File: config.mk
export PLATFORM = asap7
export DESIGN_NAME = if_fetch
export DESIGN_NICKNAME = d
export VERILOG_FILES = /design/src/rtl/mips_pkg.sv /design/src/rtl/if_fetch.sv
export SDC_FILE = /design/constraint.sdc
export NUM_CORES = 1
export LEC_CHECK = 0
export BUFFER_PORTS_ARGS = -buffer_cell BUFx2_ASAP7_75t_R
export CORE_UTILIZATION = 23
export CORNER = BC
export CTS_BUF_LIST = BUFx4_ASAP7_75t_R BUFx8_ASAP7_75t_R BUFx16f_ASAP7_75t_R
export CTS_CLUSTER_DIAMETER = 40
export DETAILED_ROUTE_END_ITERATION = 16
export HOLD_SLACK_MARGIN = 15.0
export MAX_ROUTING_LAYER = M5
export SLEW_MARGIN = 20
export SYNTH_ARGS = -nofsm -noshare
export SYNTH_HDL_FRONTEND = slang
export SYNTH_SLANG_ARGS = --single-unit
File: constraint.sdc
# times in ps, capacitances in fF
create_clock -name clk -period 335 [get_ports clk]
set_clock_uncertainty 20 [all_clocks]
set_input_delay 100.5 -clock clk [delete_from_list [all_inputs] [get_ports clk]]
set_output_delay 100.5 -clock clk [all_outputs]
set_load 1 [all_outputs]
File: src/rtl/mips_pkg.sv
// Shared MIPS pipeline definitions: fetch FSM states, reset/exception addresses, NOP.
package mips_pkg;

  typedef enum logic [1:0] {
    IDLE = 2'd0,
    WAIT = 2'd1,
    HOLD = 2'd2
  } fetch_state_e;

  localparam logic [31:0] RESET_PC_DEF   = 32'h0000_0000;
  localparam logic [31:0] EXC_VECTOR_DEF = 32'h0000_0180;
  localparam logic [31:0] NOP            = 32'h0000_0000;

endpackage

File: src/rtl/if_fetch.sv
// IF stage: single-outstanding instruction fetch feeding IF/ID.
// Optional macro IF_ALIGN_CHECK_EN enables misaligned-redirect address errors.
module if_fetch
  import mips_pkg::*;
#(
  parameter logic [31:0] RESET_PC   = RESET_PC_DEF,
  parameter logic [31:0] EXC_VECTOR = EXC_VECTOR_DEF
) (
  input  logic        clk,
  input  logic        rst,
  input  logic        stall,
  input  logic        redirect_valid,
  input  logic [31:0] redirect_pc,
  output logic        imem_req,
  output logic [31:0] imem_addr,
  input  logic        imem_gnt,
  input  logic        imem_rvalid,
  input  logic [31:0] imem_rdata,
  output logic [31:0] PC4,
  output logic [31:0] Inst,
  output logic        inst_valid,
  output logic        if_adel,
  output logic [31:0] if_badvaddr
);

  fetch_state_e state;
  logic [31:0]  pc;
  logic         kill;
  logic         tgt_err;
  logic [31:0]  tgt;

`ifdef IF_ALIGN_CHECK_EN
  assign tgt_err = (redirect_pc[1:0] != 2'b00);
  assign tgt     = tgt_err ? EXC_VECTOR : redirect_pc;
`else
  assign tgt_err = 1'b0;
  assign tgt     = tgt_err ? EXC_VECTOR : {redirect_pc[31:2], redirect_pc[1:0] & 2'b00};
`endif

  assign imem_req  = (state == IDLE) && !redirect_valid;
  assign imem_addr = pc;

  always_ff @(posedge clk or posedge rst) begin
    if (rst) begin
      state      <= IDLE;
      pc         <= RESET_PC;
      kill       <= 1'b0;
      Inst       <= NOP;
      PC4        <= '0;
      inst_valid <= 1'b0;
    end else if (redirect_valid) begin
      pc         <= tgt;
      inst_valid <= 1'b0;
      // A redirect in WAIT with no response yet must swallow the late response.
      if (state == WAIT && !imem_rvalid) begin
        kill <= 1'b1;
      end else begin
        kill  <= 1'b0;
        state <= IDLE;
      end
    end else begin
      case (state)
        IDLE: if (imem_gnt) state <= WAIT;
        WAIT: begin
          if (imem_rvalid) begin
            if (kill) begin
              kill  <= 1'b0;
              state <= IDLE;
            end else begin
              Inst       <= imem_rdata;
              PC4        <= pc + 32'd4;
              inst_valid <= 1'b1;
              state      <= HOLD;
            end
          end
        end
        HOLD: begin
          if (!stall) begin
            pc         <= pc + 32'd4;
            inst_valid <= 1'b0;
            state      <= IDLE;
          end
        end
        default: state <= IDLE;
      endcase
    end
  end

`ifdef IF_ALIGN_CHECK_EN
  always_ff @(posedge clk or posedge rst) begin
    if (rst) begin
      if_adel     <= 1'b0;
      if_badvaddr <= '0;
    end else begin
      if_adel <= redirect_valid && tgt_err;
      if (redirect_valid && tgt_err) if_badvaddr <= redirect_pc;
    end
  end
`else
  assign if_adel     = 1'b0;
  assign if_badvaddr = '0;
`endif

endmodule

==> flow_summary.toml, run 1 <==
[run_status]
status = "finished, final reports clean"

[worst_setup_path]
worstSetupPathType = "input port to primary output"
cp_data_required_time_ps = 215
crit_top_cell = "BUFx2"
worst-path-stages = 4
crit_family = "buffers and inverters"
cp_max_fo = 4
crit_path_end_kind = "primary output"
crit_buf_inv = 3
critPathSlowestCell = "AND3x1"
start_kind = "input port"
max_stage_delay_ps = 20
rr_worst_depth = 6
worstPathCellList = "BUFx2 > INVx1 > AND3x1 > BUFx2"
cp.arrival_ps = 167

[routing]
wl_m2_um = 843
vias = 5863
vias_per_cell = 6.14
antenna_left = 0
route.detailed.drc = 0
wl_m4_um = 197
initialDrtViolationCount = 119
wl_m3_um = 902
wl_per_cell_um = 2.15
first_pass_iters = 4
routed_wl_mm = 2.05

[power]
ir_drop_mv = 3.23
cellLeakagePower_nw = 45.7
cellPowerDensity_nw_per_um2 = 15300
p_total_mw = 1.49

[synthesis]
yosys.area.top_type_share_pct = 46.8
yosys-top-cells-count = "INVx1 (104), DFFASRHQNx1 (96), BUFx2 (66), OR2x2 (42), OA21x2 (41)"
syn_area_um2 = 77.7
synth_top_flop_cell = "DFFASRHQNx1"
yosysUniqueCellTypes = 35
ys_ff_latch = 96
ys.warnings.count = 1
syn_area_per_cell_um2 = 0.137
ys_async_sr_fraction_pct = 100
yosysMostFrequentCell = "INVx1"
synth_top_area_cell = "DFFASRHQNx1"
netlist_instances = 566
synth-seq-area-share_pct = 46.8
synth_area_leaders = "DFFASRHQNx1 (47%), BUFx2 (6.2%), INVx1 (5.9%), OA21x2 (5.4%), OR2x2 (4.7%)"

[timing]
slew_violations = 0
max_freq_mhz = 3480
setup_tns_ps = 0
period_minus_slack_ps = 288
relSlewSlack_pct = 71.7
rsz0062_at_grt = "no"
layout_setup_ws_ps = 47.5
tightest_slew_ps = 90.6
finalCritPeriodShare_pct = 85.8
setup_violations = 0
hold_slack_ps = 18.5
hold_violations = 0

[layout]
multi_input_area_um2 = 31.7
fill_cells = 1582
drive_above_1_share_pct = 42.8
regArea_um2 = 36.4
nNetsFinal = 886
syn_to_final_growth_pct = 25.3
antennaDiodeCount = 0

[placement]
post-dp-hpwl_mm = 1.55
portBuffers = 161
gp_congestion = 0.594
dp_slack_ps = 38.2

[grt]
grt_max_degree = 32
grt_pass1_vias = 5494
grt_busiest_layer = "M2"
use_m2_pct = 14.0
grt_overflow_total = 0
gr-usage-m4_pct = 2.11
grt_use_m3_pct = 11.2
grt_usage_pct = 7.81
grt_pass1_wl_mm = 3.05

[cts]
cts_sinks = 96
insertion_delay_ps = 52
cts_inserted_buffers = 9
ctsResizeCount = 0
ctsHoldBuffers = 0
cts_buffer_depth = 2
root_buffer = "BUFx4"
cts_max_level = 3
cts_tree = "done"
post_cts.repair.setup_buffers = 0
clk_pin_slew_worst_paths_ps = 21

[floorplan]
die_height_um = 20.4
rows = 67
die_x_um = 20.4
initial_utilization_pct = 23.5
coreArea_um2 = 331
boundaryPins = 201
dieArea_um2 = 416

[min_path]
min_path_cells = 1
worstHoldPathType = "flip-flop to flip-flop"

[flow_run]
max_cap_viol_count = 0
## registers in the layout, summed over array words and instances, names as in the netlist
name,count
Inst,32
PC4,30
imem_addr,30
inst_valid,1
kill,1
state,2
## worst reg2reg max path: cells and delay by family (launching register included)
| kind | cells | stage delay, ps |
|---|---|---|
| AND/OR/NAND/NOR | 5 | 166 |
| flip-flops | 1 | 61 |
| buffers and inverters | 1 | 24 |
## metrics by stage
step / std cells / instance area (µm²) / util [%]
floorplan: 697 / 83.5 / -
global placement: 939 / 95.6 / 28.9
detailed placement: 939 / 95.6 / 28.9
CTS: 955 / 97.4 / 29.4
global route: 955 / 97.4 / 29.4
finish: 955 / 97.4 / 29.4
## report_power, final
part           internal, mW  total (mW)  switching, mW  leakage (nW)
Combinational         0.321       0.578          0.256          33.1
Clock                 0.111       0.266          0.155          1.37
Sequential            0.590       0.649         0.0595          11.2
Total                  1.02        1.49          0.470          45.7
## area by class of cell
class | instances | share of cell area [%]
sequential | 96 | 37.4
multi-input combinational | 295 | 32.5
timing repair buffer | 177 | 13.6
tie | 133 | 5.97
inverter | 104 | 4.69
tap | 134 | 4.01
clock buffer | 12 | 1.48
clock inverter | 4 | 0.329
## placed cells by master, fill, tap and decap left out, types with 8 or more instances in the layout
cell type | netlist | layout
BUFx2 | 66 | 161
XNOR2x2 | 16 | 16
OAI21x1 | 8 | 8
INVx1 | 104 | 103
AND2x2 | 27 | 27
OR3x1 | 18 | 18
BUFx4 | 0 | 9
OR2x2 | 42 | 42
OA211x2 | 12 | 12
AND3x1 | 9 | 9
TIELOx1 | 1 | 37
BUFx3 | 1 | 14
OA21x2 | 41 | 41
AO21x1 | 37 | 37
NOR2x1 | 8 | 8
OR5x1 | 9 | 9
TIEHIx1 | 1 | 96
AO22x1 | 11 | 11
AO221x1 | 8 | 8
DFFASRHQNx1 | 96 | 96
## cell families after synthesis
group	count (synthesis)	synth area share, %
and+or+nand+nor	144	17.6
AOI/OAI and AO/OA	135	19.7
other	2	0.113
buffers and inverters	173	12.5
DFF	96	46.8
xor gates and xnor gates	16	3.30
## final timing paths
path | startpoint | to | slack (ps)
min in group asynchronous | rst | imem_addr[29] | 42
setup reg to reg | imem_addr[2] | imem_addr[28] | 48
hold / removal | PC4[25] | PC4[25] | 18
setup / recovery | redirect_valid | imem_req | 47
max in group asynchronous | rst | imem_addr[12] | 185
hold reg to reg | PC4[25] | PC4[25] | 18
## routing by layer
layer / vias to the layer above / share of wire [%]
M3: 375 / 44
M1: 2195 / -
M6: 0 / 0
M7: - / 0
M2: 3177 / 41
M4: 116 / 9.6
M5: 0 / 5.4
Power figures use the tool's default switching activity.
==> inputs of run 2 (changes only) <==
CORE_UTILIZATION = 45   (was 23)
PLACE_DENSITY = 0.73   (was not set)
==> flow_summary.toml, run 2 (synthesis gave the netlist of run 1 again) <==
[floorplan]
initial_utilization_pct = 45.9
boundaryPins = 201
die_height_um = 15.1
rows = 48
dieArea_um2 = 229
die_x_um = 15.1
coreArea_um2 = 169

[timing]
finalCritPeriodShare_pct = 84.6
layout_setup_ws_ps = 51.7
rsz0062_at_grt = "no"
setup_violations = 0
tightest_slew_ps = 130
slew_violations = 0
max_freq_mhz = 3530
setup_tns_ps = 0
period_minus_slack_ps = 283
relSlewSlack_pct = 59.5
hold_violations = 0

[cts]
insertion_delay_ps = 50
ctsResizeCount = 0
cts_buffer_depth = 2
cts_tree = "done"
post_cts.repair.setup_buffers = 0
cts_inserted_buffers = 9
cts_max_level = 3
root_buffer = "BUFx4"
clk_pin_slew_worst_paths_ps = 22
cts_sinks = 96
ctsHoldBuffers = 0

[flow_run]
max_cap_viol_count = 0

[layout]
layout_commonest_cell = "BUFx2"
fill_cells = 923
fin_area_um2 = 96.0
largest_reg_flops = 32
drive_above_1_share_pct = 42.6
antennaDiodeCount = 0
regMostFlops = "Inst"
syn_to_final_growth_pct = 23.4
final_cells = 915
layout_common_cells = "BUFx2 (161), INVx1 (103), DFFASRHQNx1 (96), TIEHIx1 (96), OR2x2 (42)"
nNetsFinal = 884

[grt]
grt_pass1_wl_mm = 2.81
grt_max_degree = 33
grt_pass1_vias = 5706
grt_usage_pct = 12.6
grt_overflow_total = 0

[placement]
placed_cells = 899
place_area_um2 = 94.3
post-dp-hpwl_mm = 1.39
dp_slack_ps = 35.6
portBuffers = 161
gp_congestion = 0.644

[routing]
first_pass_iters = 4
wl_per_cell_um = 2.01
initialDrtViolationCount = 169
antenna_left = 0
vias_per_cell = 6.60
vias = 6036
routed_wl_mm = 1.84
route.detailed.drc = 0

[min_path]
worstHoldPathType = "flip-flop to flip-flop"
worst_hold_startpoint = "PC4[15]"
min_path_cells = 1
hold_end = "PC4[15]"

[run_status]
status = "finished, final reports clean"

[worst_setup_path]
cp_data_required_time_ps = 360
worstSetupPathType = "flip-flop to flip-flop"
reg2reg_from = "imem_addr[12]"
rr_worst_depth = 5
start_kind = "flip-flop"
cp_max_fo = 13
cp.arrival_ps = 308
r2r_setup_slack_ps = 52
crit_path_end_kind = "flip-flop"
regToRegEndpoint = "PC4[26]"

[power]
p_total_mw = 1.47
ir_drop_mv = 3.51
cellPowerDensity_nw_per_um2 = 15300
cellLeakagePower_nw = 45.3
-- run 2: where the power goes --
group | switching (mW) | internal (mW)
registers | 0.0607 | 0.590
clock network | 0.154 | 0.0895
logic | 0.254 | 0.321
-- run 2: area by class of cell --
type	count	area, µm²	area share (%)
Clock buffer	10	1.09	1.14
Clock inverter	6	0.510	0.532
Inverter	104	4.56	4.76
Multi-Input combinational cell	295	31.7	33.0
Sequential cell	96	36.4	37.9
Tap cell	96	2.80	2.92
Tie cell	133	5.82	6.06
Timing Repair Buffer	175	13.1	13.6
-- run 2: worst max path at each step --
stage / from / slack (ps) / cells after the start / end
global route: imem_addr[2] / 45 / 6 / imem_addr[28]
CTS: imem_addr[12] / 55 / 5 / PC4[26]
floorplan: rst / 39 / 1 / Inst[0]
finish: imem_addr[12] / 52 / 5 / PC4[26]
detailed placement: imem_rvalid / 36 / 6 / PC4[14]
global placement: imem_rvalid / 38 / 6 / Inst[20]
-- run 2: stage by stage --
step                hold slack [ps]  util, %
CTS                            18.4     56.7
detailed placement             18.3     55.7
global placement               18.2     55.7
finish                         18.2     56.7
floorplan                      16.9        -
global route                   20.8     56.7
-- run 2: critical path, stage by stage, from the launching register on --
cell         delay [ps]
DFFASRHQNx1          58
OR5x1                47
OR4x2                43
OR3x2                43
OR3x4                37
OA211x2              28
-- run 2: metal layers --
layer  up-vias  track usage (%)  wire length [µm]
M1        2191                -                 -
M2        3239             22.0               682
M3         490             18.7               855
M4         116             2.44               185
M5           0             4.38               113
M6           0                -                 0
M7           -                -                 0
